### src/rtl/fetch_pc_unit.sv
// Instruction-fetch stage: PC register, next-PC select and F/D register.
// Delayed-branch pipeline; redirects come from the D-stage controls.
module fetch_pc_unit #(
    parameter logic [31:0] RESET_PC = 32'h0000_3000
) (
    input  logic        clk,
    input  logic        reset,
    input  logic        stall,
    input  logic        D_branch,
    input  logic        judge,
    input  logic        D_jump,
    input  logic        D_jr,
    input  logic [31:0] D_rs_data,
    input  logic [31:0] i_instr,
    output logic [31:0] F_pc,
    output logic [31:0] D_instr,
    output logic [31:0] D_pc,
    output logic [31:0] D_pc8,
    output logic [31:0] fetch_count
);

    logic [31:0] pc_q, pc_d;
    logic [31:0] instr_q, instr_d;
    logic [31:0] dpc_q, dpc_d;
    logic [31:0] cnt_q, cnt_d;
    logic [31:0] d_pc_plus4;
    logic [31:0] br_off;
    logic [31:0] next_pc;

    assign d_pc_plus4 = dpc_q + 32'd4;
    assign br_off     = {{14{instr_q[15]}}, instr_q[15:0], 2'b00};

    // Next-PC select: jr, then j/jal, then taken branch, else sequential.
    always_comb begin
        next_pc = pc_q + 32'd4;
        if (D_jr) begin
            next_pc = {D_rs_data[31:2], 2'b00};
        end else if (D_jump) begin
            next_pc = {d_pc_plus4[31:28], instr_q[25:0], 2'b00};
        end else if (D_branch && judge) begin
            next_pc = d_pc_plus4 + br_off;
        end
    end

    // Stall freezes everything; the held D redirect is reapplied later.
    always_comb begin
        pc_d    = pc_q;
        instr_d = instr_q;
        dpc_d   = dpc_q;
        cnt_d   = cnt_q;
        if (!stall) begin
            pc_d    = next_pc;
            instr_d = i_instr;
            dpc_d   = pc_q;
            cnt_d   = cnt_q + 32'd1;
        end
    end

    // State update; reset wins over stall and any pending redirect.
    always_ff @(posedge clk) begin
        if (reset) begin
            pc_q    <= RESET_PC;
            instr_q <= 32'd0;
            dpc_q   <= 32'd0;
            cnt_q   <= 32'd0;
        end else begin
            pc_q    <= pc_d;
            instr_q <= instr_d;
            dpc_q   <= dpc_d;
            cnt_q   <= cnt_d;
        end
    end

    assign F_pc        = pc_q;
    assign D_instr     = instr_q;
    assign D_pc        = dpc_q;
    assign D_pc8       = dpc_q + 32'd8;
    assign fetch_count = cnt_q;

endmodule

### config.mk
export PLATFORM = asap7
export DESIGN_NAME = fetch_pc_unit
export DESIGN_NICKNAME = d
export VERILOG_FILES = /design/src/rtl/fetch_pc_unit.sv
export SDC_FILE = /design/constraint.sdc
export NUM_CORES = 1
export LEC_CHECK = 0
export BUFFER_PORTS_ARGS = -buffer_cell BUFx2_ASAP7_75t_R
export CORE_ASPECT_RATIO = 0.6
export CORE_MARGIN = 1
export CORE_UTILIZATION = 40
export CORNER = WC
export DETAILED_ROUTE_END_ITERATION = 8
export PLACE_DENSITY_LB_ADDON = 0.05
export RECOVER_POWER = 25
export SETUP_SLACK_MARGIN = 15.0
export SYNTH_ARGS = -nofsm -noshare
export SYNTH_HDL_FRONTEND = slang
export SYNTH_SLANG_ARGS = --single-unit
### constraint.sdc
# times in ps, capacitances in fF
create_clock -name clk -period 930 [get_ports clk]
set_input_delay 139.5 -clock clk [delete_from_list [all_inputs] [get_ports clk]]
set_output_delay 139.5 -clock clk [all_outputs]
set_load 5 [all_outputs]
======== Word-level counts from Yosys, hierarchy flattened ========
Index checks and enable logic that the tools add are counted.
storage, ports and cells
  memories ................................ 0
  latch bits .............................. 0
  bits in registers ....................... 128
  bits in read-only memories .............. 0
  input bits .............................. 71
  bits in writable memories ............... 0
  logic and storage cells ................. 13
  output and inout port bits .............. 160
cells by class
  shift-type cells ........................ 0
  $lt $le $gt $ge ......................... 0
  multipliers ............................. 0
  $add $sub $neg .......................... 5
  divide/modulo/power cells ............... 0
  reductions and logical operators ........ 1
  mux-type cells .......................... 3
  bitwise operators ....................... 0
  eq/ne operators ......................... 0
operators by type and width
  cell                   count
  $mux 32                3
  $add 32x3->32 const B  2
  $add 32x1->32 const B  1
  $add 32x32->32         1
  $add 32x4->32 const B  1
  $logic_and 1x1->1      1

======== Logic depth before layout (Yosys ltp) ========
Gate-level depths: netlist of the first run.
  word-level depth ........................ 5
  mapped depth ............................ 17
  gate-level depth less buffers ........... 15

======== Worst setup path after synthesis of the first run ========
OpenSTA, ideal clock, no wires.
  path type ............................... input to register
  start point ............................. input port stall
  end point ............................... register cnt_q[30], in the netlist fetch_count[30]
  arrival ................................. 940.5 ps
  library setup time ...................... 28.1 ps
  stages on the path ...................... 12
  data required time ...................... 901.9 ps
  path slack .............................. -38.6 ps
  buffers on the path ..................... 1
  cells stage by stage .................... BUFx2 > OR5x1 > OR4x1 > OR5x1 > OR5x1 > OR5x1 > OR4x1 > OR3x1 > OR2x2 > OR3x1 > XNOR2x2 > AND2x2
RTL lines
  what                  RTL line  text
  from (decl)           8         input logic stall,
  to (signal assigned)  70        cnt_q <= cnt_d;
  to (decl)             25        logic [31:0] cnt_q, cnt_d;

======== Final worst setup path of the first run ========
  start point ............................. register dpc_q[9], in the netlist D_pc[9]
  end point ............................... output port D_pc8[31]
between the ends
  cells in the longest elaborated chain, start to end .. 1
RTL lines
  what                    RTL line  text
  from (decl)             24        logic [31:0] dpc_q, dpc_d;
  from (signal assigned)  69        dpc_q <= dpc_d;
  $add 32x4->32           77        assign D_pc8 = dpc_q + 32'd8;
  to (decl)               18        output logic [31:0] D_pc8,
No other way between the ends.

==> results.py, run 1 <==
metrics = {
    "yosys": {
        "yosys-top-cells-area": "DFFHQNx1 (24%), BUFx2 (8.2%), XNOR2x2 (7.9%)",
        "synth_cell_type_count": 37,
        "ys_ff_latch": 128,
        "syn-mean-instance-area_um2": 0.116,
        "syn-num-nets": 1431,
        "ys.flop_type": "DFFHQNx1",
        "synth.top_cell.area_share_pct": 23.7,
        "synthCells": 1358,
        "ys_warn_count": 1,
        "yosysSeqAreaShare_pct": 23.7,
        "synth-async-reset-ratio_pct": 0,
        "syn-cell-area_um2": 158,
        "yosysTopAreaCell": "DFFHQNx1",
    },
    "global_route": {
        "grt-ovfl-total": 0,
        "grt_usage_pct": 11.7,
        "grt_pass1_vias": 11495,
        "grt_first_pass_wirelength_mm": 6.87,
        "grt_max_degree": 85,
    },
    "drt": {
        "post_drt_wl_per_cell_um": 2.94,
        "ant_nets": 0,
        "avgViaCountPerCell": 8.21,
        "drtIter0Drc": 319,
        "drc": 0,
        "first_pass_iters": 4,
        "vias": 13398,
        "routed_wl_mm": 4.79,
    },
    "floorplanning": {
        "die-area_um2": 480,
        "fp.dieW_um": 27.6,
        "ioPinCount": 231,
        "num_rows": 56,
        "start_util_pct": 40.7,
        "chipHeight_um": 17.4,
        "core_um2": 387,
    },
    "clock_network": {
        "cts_buffers": 17,
        "clock_latency_ps": 119,
        "clk_pin_slew_ps": 20,
        "clockBufferDepth": 2,
        "ctsRootBufferMaster": "BUFx8",
        "clock_sinks": 128,
        "htree_num_levels": 4,
        "cts_tree": "done",
    },
    "place": {
        "gp_congestion": 0.598,
        "port_buffers": 228,
        "place_worst_setup_slack_ps": 40.7,
        "dp_cells": 1591,
        "dpl.hpwl_mm": 3.58,
    },
    "critical_path": {
        "crit_arrival_ps": 756,
        "crit_slowest_cell": "OR5x1",
        "cp-end-kind": "output port",
        "max_stage_delay_ps": 99,
        "critPathKind": "register to output port",
        "crit_required_ps": 791,
        "crit_chain": "OR5x1 > BUFx2 > OR4x1 > OR3x1 > OR5x1 > OR3x1 > XNOR2x2 > BUFx2",
        "cp-start-kind": "register",
        "ff2ff_setup_slack_ps": 49,
        "critPathMaxFanout": 9,
    },
    "layout": {
        "drive_above_1_share_pct": 47.8,
        "nNetsFinal": 1550,
        "fin_cells": 1631,
        "multi_input_area_um2": 101,
        "antennaDiodeCount": 0,
        "area_growth_pct": 12.8,
        "seq_area_um2": 37.4,
        "fillers": 2142,
    },
    "sta": {
        "maxSlewHeadroom_pct": -86.1,
        "slew_viol_final": 60,
        "setup_viol": 0,
        "tightest_slew_ps": 595,
        "setup_ws_ps": 34.5,
        "holdWs_ps": 67.4,
        "fin_crit_sh_pct": 96.3,
        "max_freq_ghz": 1.12,
        "min_period_ps": 895,
        "finalClockSkew_ps": 12.2,
        "tns_ps": 0,
        "hold_viol": 0,
        "rsz0062_at_grt": "no",
    },
    "power_and_ir_drop": {
        "p_sw_w": 0.000149,
        "combPwrFrac_pct": 26.7,
        "seq_power_share_pct": 31.7,
        "total_power_w": 0.000458,
        "cellLeakagePower_nw": 2230,
        "power_density_nw_per_um2": 2580,
        "switching_share_pct": 32.6,
        "power_frac_clock_pct": 41.5,
        "power.internal_w": 0.000306,
        "peakVddDrop_uv": 1220,
    },
    "status": {
        "status": "finished with violations",
        "violations": "max-slew violations",
    },
    "run": {
        "max_cap_violations": 0,
    },
    "hold_path": {
        "hp-class": "input port to register",
    },
}
[routing by layer]
layer	global-route usage (%)	vias up	share of wire, %	wire (um)
M1	-	4890	-	-
M2	31.0	7311	45	2180
M3	19.1	982	40	1910
M4	4.43	213	11	509
M5	3.22	2	4.0	190
M6	0	0	0	0
M7	0	-	0	0
[layout make-up]
type,instances,share of cell area (%)
repair buffers,277,11.5
flip-flops and latches,128,21.0
well taps,141,2.31
clock buffers,19,3.35
inverters,146,3.63
multi-input cells,907,56.8
clock inverters,13,1.37
[power groups by stage]
stage	Sequential (W)	Combinational [W]	Clock (W)
after floorplan	0.000145	0.000103	0
after global placement	0.000149	0.000121	0
after detailed placement	0.000149	0.000121	0
after CTS	0.000145	0.000122	0.000191
after global routing	0.000146	0.000127	0.000197
final	0.000145	0.000122	0.000190
[synth_stat cells, drive strengths merged (9+ instances only)]
cell	count
XNOR2	78
NOR2	39
AND3	49
OR4	35
AOI211	9
AO221	23
OR5	22
OAI21	37
AOI21	24
OR3	63
OA211	104
DFFHQN	128
NAND2	78
AO21	74
NOR3	16
OA21	54
XOR2	13
AND4	12
INV	146
OR2	70
AND2	48
BUF	177
[state kept, by name, indices dropped and copies added (netlist names)]
register	cells
D_instr	32
D_pc	32
F_pc	32
fetch_count	32
[worst paths after layout]
kind	start	end	cells after the start
min	D_rs_data[19]	F_pc[19]$_SDFFE_PP0N_	3
min reg2reg	fetch_count[19]$_SDFFE_PP0N_	fetch_count[19]$_SDFFE_PP0N_	1
max	D_pc[9]$_SDFFE_PP0N_	D_pc8[31]	8
max reg2reg	D_pc[3]$_SDFFE_PP0N_	F_pc[17]$_SDFFE_PP0N_	15
[repair_timing]
item | CTS | global route
setup endpoints to repair | 2 | 2
endpoints found under the hold margin | 0 | 0
gates resized for setup | 3 | 1
pin swaps | 1 | 1
setup buffers | 4 | 4
hold buffers | 0 | 0
[worst max-delay path, delay by kind of cell, from the launching register on]
family / cells / cell delay [ps]
buf+inv: 2 / 101
simple gates: 5 / 396
xor+xnor: 1 / 46
flops: 1 / 95
[cell usage in the layout (no fill, tap or decap), drive strengths merged, types with 35 or more instances in the layout]
cell type,count
AND2,48
AND3,49
AO21,74
BUF,296
DFFHQN,128
INV,154
NAND2,78
NOR2,39
OA21,54
OA211,104
OAI21,37
OR2,70
OR3,63
OR4,35
XNOR2,78
[metrics by stage]
| step | util (%) | area (um2) |
|---|---|---|
| after floorplan | - | 158 |
| after global placement | 43.6 | 169 |
| after detailed placement | 43.6 | 169 |
| after CTS | 45.9 | 177 |
| after global routing | 45.9 | 178 |
| final | 45.9 | 178 |
[kinds of logic (layout without fill, tap and decap cells)]
family	after synthesis	in the layout	share of synthesized area, %
AND/OR/NAND/NOR	437	437	26.0
XOR/XNOR	91	91	9.26
flip-flops	128	128	23.7
AO/OA/AOI/OAI	370	370	27.9
buffers and inverters	323	455	12.3
adder cells (fa/ha/maj)	9	9	0.842
No activity file was read; power rests on OpenSTA's default activity.
==> run 2: changes to the inputs <==
Settings changed: CORE_UTILIZATION 40 to 52.
==> run 2 against run 1 <==
Compared with the run above:
- the run ends with max-capacitance violations, max-slew violations unresolved
- final cell count decreased by 3.1%
- largest cell class unchanged
- clock-buffer cell count grew 4
- sequential power about the same
- critical path depth unchanged
==> results.py, run 2 (synthesis results as in run 1) <==
metrics = {
    "status": {
        "status": "finished with violations",
        "violations": "max-capacitance violations, max-slew violations",
    },
    "power_and_ir_drop": {
        "peakVddDrop_uv": 1380,
        "power_density_nw_per_um2": 2680,
        "cellLeakagePower_nw": 2240,
    },
    "drt": {
        "wl_m3_mm": 1.79,
        "first_pass_iters": 4,
        "wl_m4_um": 675,
        "routed_wl_mm": 4.45,
        "post_drt_wl_per_cell_um": 2.82,
        "drc": 0,
        "m2Wirelength_mm": 1.85,
        "vias": 13403,
        "drtIter0Drc": 325,
        "avgViaCountPerCell": 8.48,
        "ant_nets": 0,
    },
    "clock_network": {
        "cts_tree": "done",
        "cts_buffers": 17,
        "htree_num_levels": 4,
        "clock_latency_ps": 117,
        "clockBufferDepth": 2,
        "clk_pin_slew_ps": 19,
        "ctsHoldBuffers": 0,
        "ctsRootBufferMaster": "BUFx8",
        "clock_sinks": 128,
    },
    "sta": {
        "fin_crit_sh_pct": 96.1,
        "rsz0062_at_grt": "no",
        "tns_ps": 0,
        "slew_viol_final": 82,
        "tightest_slew_ps": 751,
        "holdWs_ps": 67.6,
        "max_freq_ghz": 1.12,
        "hold_viol": 0,
        "maxSlewHeadroom_pct": -135,
        "min_period_ps": 894,
        "finalClockSkew_ps": 11.8,
        "setup_viol": 0,
    },
    "global_route": {
        "grt-ovfl-total": 0,
        "grt_first_pass_wirelength_mm": 6.50,
        "grt_usage_pct": 13.9,
        "grt_max_degree": 82,
        "grt_pass1_vias": 11303,
    },
    "layout": {
        "fin_util_pct": 59.3,
        "layout_commonest_cell": "BUFx2",
        "nNetsFinal": 1542,
        "layout_common_cells": "BUFx2 (263), INVx1 (144), DFFHQNx1 (125)",
        "antennaDiodeCount": 0,
        "area_growth_pct": 11.6,
        "drive_above_1_share_pct": 47.3,
    },
    "hold_path": {
        "hp-class": "input port to register",
        "min-delay-start": "D_rs_data[19]",
    },
    "critical_path": {
        "crit_slowest_cell": "OR5x1",
        "cp-end-kind": "output port",
        "critPathKind": "register to output port",
        "reg2reg_from": "D_pc[3]$_SDFFE_PP0N_",
        "timing.critical_path.from": "D_pc[8]$_SDFFE_PP0N_",
        "critPathMaxFanout": 9,
        "path_buf_inv": 2,
        "crit_arrival_ps": 754,
        "cp-start-kind": "register",
        "crit_chain": "OR5x1 > BUFx2 > OR4x1 > OR3x1 > OR5x1 > OR3x1 > XNOR2x2 > BUFx2",
        "max_stage_delay_ps": 102,
        "crit_required_ps": 791,
        "critical-path-top-delay-family": "simple AND/OR/NAND/NOR gates",
    },
    "floorplanning": {
        "chipHeight_um": 15.5,
        "die-area_um2": 379,
        "start_util_pct": 53.1,
        "num_rows": 49,
        "fp.dieW_um": 24.5,
        "ioPinCount": 231,
        "core_um2": 296,
    },
    "place": {
        "port_buffers": 228,
        "dpl.hpwl_mm": 3.37,
        "gp_congestion": 0.603,
    },
    "run": {
        "max_cap_violations": 1,
    },
}
## run 2: cell types whose count changed in the layout (fill, tap and decap cells not counted), moves of 2 or more
cell	previous run	this run
BUFx5	0	3
BUFx3	4	2
DFFHQNx2	5	3
BUFx2	271	263
INVx3	4	2
DFFHQNx1	123	125
BUFx24	1	3
CKINVDCx6p67	3	1
## run 2: timing repair
item                                   CTS  global route
setup buffers                            2             0
setup endpoints to repair                2             0
resized for setup                        2             0
endpoints found under the hold margin    0             0
## run 2: worst paths after layout
| check | to | slack [ps] | depth (start not counted) |
|---|---|---|---|
| max reg2reg | F_pc[26]$_SDFFE_PP0N_ | 45 | 13 |
| min | F_pc[19]$_SDFFE_PP0N_ | 68 | 3 |
| min reg2reg | fetch_count[19]$_SDFFE_PP0N_ | 93 | 1 |
| max | D_pc8[31] | 36 | 8 |
## run 2: worst register-to-register path: stages (launching register included)
cell and delay, ps:
DFFHQNx2 104, BUFx2 57, OR4x1 102, OR3x1 89
BUFx2 61, OR5x1 81, NAND3x1 54, AND4x1 66
AND3x1 43, AOI22x1 17, OA211x2 56, XNOR2x2 47
AO21x1 34, OA211x2 54
## run 2: final cells by class
| cell class | count | area [um2] |
|---|---|---|
| clock buffer | 23 | 7.14 |
| clock inverter | 9 | 1.36 |
| fill | 1681 | 121 |
| inverter | 146 | 6.42 |
| multi-input combinational | 907 | 101 |
| sequential | 128 | 37.4 |
| tap | 98 | 2.86 |
| timing repair buffer | 269 | 19.8 |
## run 2: per-stage QoR
stage | std cells | power, W | instance area (um2) | worst slack, ps
global route | 1580 | 0.000482 | 176 | 21.5
floorplan | 1358 | 0.000249 | 158 | -8.63
global placement | 1546 | 0.000268 | 167 | 36.7
CTS | 1580 | 0.000471 | 176 | 40.7
finish | 1580 | 0.000471 | 176 | 36.1
detailed placement | 1546 | 0.000269 | 167 | 33.0
## run 2: metal layers
layer / GRT usage [%] / up-vias / share of wire (%)
M1: - / 4874 / -
M5: 3.06 / 0 / 3.1
M4: 5.88 / 175 / 15
M7: 0 / - / 0
M2: 37.4 / 7186 / 42
M3: 22.3 / 1168 / 40
M6: 0 / 0 / 0
## run 2: power breakdown
part	internal, W	switching (W)
clock	0.000135	0.0000688
combinational	0.0000540	0.0000653
sequential	0.000137	0.00000947
==> run 3: changes to the inputs <==
Settings changed: CORE_ASPECT_RATIO 0.6 to default.
==> run 3 against run 2 <==
Compared with the run above:
- the flow finishes with violations (max-slew violations)
- sequential share of layout area rose by 0.22 points
- via count shrank 4.1%
- clock skew up 0.84 ps
- non-clock buffer count fell by 6
==> results.py, run 3 (synthesis results as in run 1) <==
metrics = {
    "status": {
        "status": "finished with violations",
        "violations": "max-slew violations",
    },
    "critical_path": {
        "crit_arrival_ps": 759,
        "cp-start-kind": "register",
        "path_buf_inv": 1,
        "crit_required_ps": 791,
        "r2r-end": "F_pc[29]$_SDFFE_PP0N_",
        "timing.critical_path.from": "D_pc[9]$_SDFFE_PP0N_",
        "cp.depth": 7,
        "ff2ff_setup_slack_ps": 46,
        "reg2reg_from": "D_pc[2]$_SDFFE_PP0N_",
        "critPathMaxFanout": 8,
        "r2r_cells": 12,
        "crit_slowest_cell": "DFFHQNx2",
        "crit_chain": "OR5x1 > OR4x1 > OR3x1 > OR5x1 > OR3x1 > XNOR2x2 > BUFx2",
        "max_stage_delay_ps": 123,
        "cp-end-kind": "output port",
        "crit_end": "D_pc8[31]",
        "critical-path-top-delay-family": "simple AND/OR/NAND/NOR gates",
        "critPathKind": "register to output port",
    },
    "layout": {
        "layout_commonest_cell": "BUFx2",
        "layout_common_cells": "BUFx2 (262), INVx1 (144), DFFHQNx1 (123)",
        "antennaDiodeCount": 0,
        "area_growth_pct": 10.6,
        "fillers": 1809,
        "fin_cells": 1604,
        "drive_above_1_share_pct": 47.2,
        "nNetsFinal": 1536,
    },
    "floorplanning": {
        "start_util_pct": 52.6,
        "chipHeight_um": 19.4,
        "fp.dieW_um": 19.4,
        "die-area_um2": 377,
        "num_rows": 64,
        "core_um2": 300,
        "ioPinCount": 231,
    },
    "drt": {
        "drtIter0Drc": 237,
        "routed_wl_mm": 4.09,
        "post_drt_wl_per_cell_um": 2.55,
        "wl_m3_mm": 1.88,
        "wl_m4_um": 463,
        "first_pass_iters": 4,
        "avgViaCountPerCell": 8.02,
        "m2Wirelength_mm": 1.61,
        "drc": 0,
        "ant_nets": 0,
        "vias": 12860,
    },
    "sta": {
        "tightest_slew_ps": 640,
        "setup_viol": 0,
        "slew_viol_final": 69,
        "max_freq_ghz": 1.11,
        "finalClockSkew_ps": 12.7,
        "holdWs_ps": 55.0,
        "fin_crit_sh_pct": 96.7,
        "hold_viol": 0,
        "rsz0062_at_grt": "no",
        "maxSlewHeadroom_pct": -100,
        "min_period_ps": 899,
        "tns_ps": 0,
    },
    "global_route": {
        "grt_usage_pct": 12.8,
        "grt_pass1_vias": 11507,
        "grt_first_pass_wirelength_mm": 6.16,
        "grt_max_degree": 100,
        "grt-ovfl-total": 0,
    },
    "power_and_ir_drop": {
        "total_power_w": 0.000420,
        "power_density_nw_per_um2": 2410,
        "cellLeakagePower_nw": 2180,
        "peakVddDrop_uv": 973,
    },
    "place": {
        "dp_cells": 1567,
        "port_buffers": 228,
        "dpl.hpwl_mm": 3.04,
        "gp_congestion": 0.595,
    },
    "run": {
        "max_cap_violations": 0,
    },
    "clock_network": {
        "cts_tree": "done",
        "clockBufferDepth": 2,
        "clock_latency_ps": 129,
        "clk_pin_slew_ps": 24,
        "cts_buffers": 17,
        "htree_num_levels": 4,
        "ctsRootBufferMaster": "BUFx4",
        "clock_sinks": 128,
        "ctsHoldBuffers": 0,
    },
    "hold_path": {
        "hp-class": "input port to register",
    },
}
==> run 3: cell types whose count changed in the layout (fill, tap and decap cells not counted), sizes merged <==
cell and change:
BUF -6
==> run 3: worst register-to-register path, stage delays in order, from the launching register on <==
cell and delay (ps):
DFFHQNx1 94, BUFx5 70, OR5x1 62, OR4x1 106
NOR2x1 96, OA31x2 59, OR4x1 82, OR5x1 77
OA22x2 49, AND2x2 37, OA22x2 46, AO221x1 47
OA211x2 50
==> run 3: power by group <==
part           switching (W)  internal, W
Sequential        0.00000871     0.000136
Combinational      0.0000635    0.0000537
Clock              0.0000609    0.0000950
Total               0.000133     0.000285
==> run 3: metal layers <==
metal  vias to the layer above  track usage (%)  part of all wire (%)
M7                           -                0                     0
M6                           0                0                     0
M5                           0             3.41                   3.5
M4                         160             4.69                    11
M3                         849             24.4                    46
M2                        6989             29.8                    39
M1                        4862                -                     -
==> run 3: per-stage QoR <==
stage	cell area [um2]	util, %	setup WS, ps
after floorplan	158	-	-8.63
after global routing	174	58.2	15.6
final	174	58.2	31.1
after detailed placement	167	55.9	29.3
after global placement	167	55.9	32.7
after CTS	174	58.2	35.1
==> run 3: worst min path at each step <==
stage	start	endpoint	slack, ps	cells past startpoint
6_report	D_rs_data[22]	F_pc[22]$_SDFFE_PP0N_	55	3
4_1_cts	D_rs_data[19]	F_pc[19]$_SDFFE_PP0N_	51	3
3_5_place_dp	fetch_count[19]$_SDFFE_PP0N_	fetch_count[19]$_SDFFE_PP0N_	92	1
3_3_place_gp	fetch_count[19]$_SDFFE_PP0N_	fetch_count[19]$_SDFFE_PP0N_	91	1
5_1_grt	D_rs_data[22]	F_pc[22]$_SDFFE_PP0N_	46	3
2_1_floorplan	fetch_count[19]$_SDFFE_PP0N_	fetch_count[19]$_SDFFE_PP0N_	87	1
==> run 3: what timing repair did <==
| item | CTS | global route |
|---|---|---|
| setup endpoints to repair | 2 | 0 |
| gates resized for setup | 4 | 0 |
| setup buffers | 5 | 0 |
==> run 3: layout make-up <==
class                           instances  area (um2)  area share (%)
Inverter                              146        6.43            3.69
Sequential cell                       128        37.4            21.5
Clock inverter                          9        1.36           0.778
Clock buffer                           23        5.03            2.89
Tap cell                              128        3.73            2.14
Timing Repair Buffer                  263        19.4            11.1
Multi-Input combinational cell        907         101            57.9
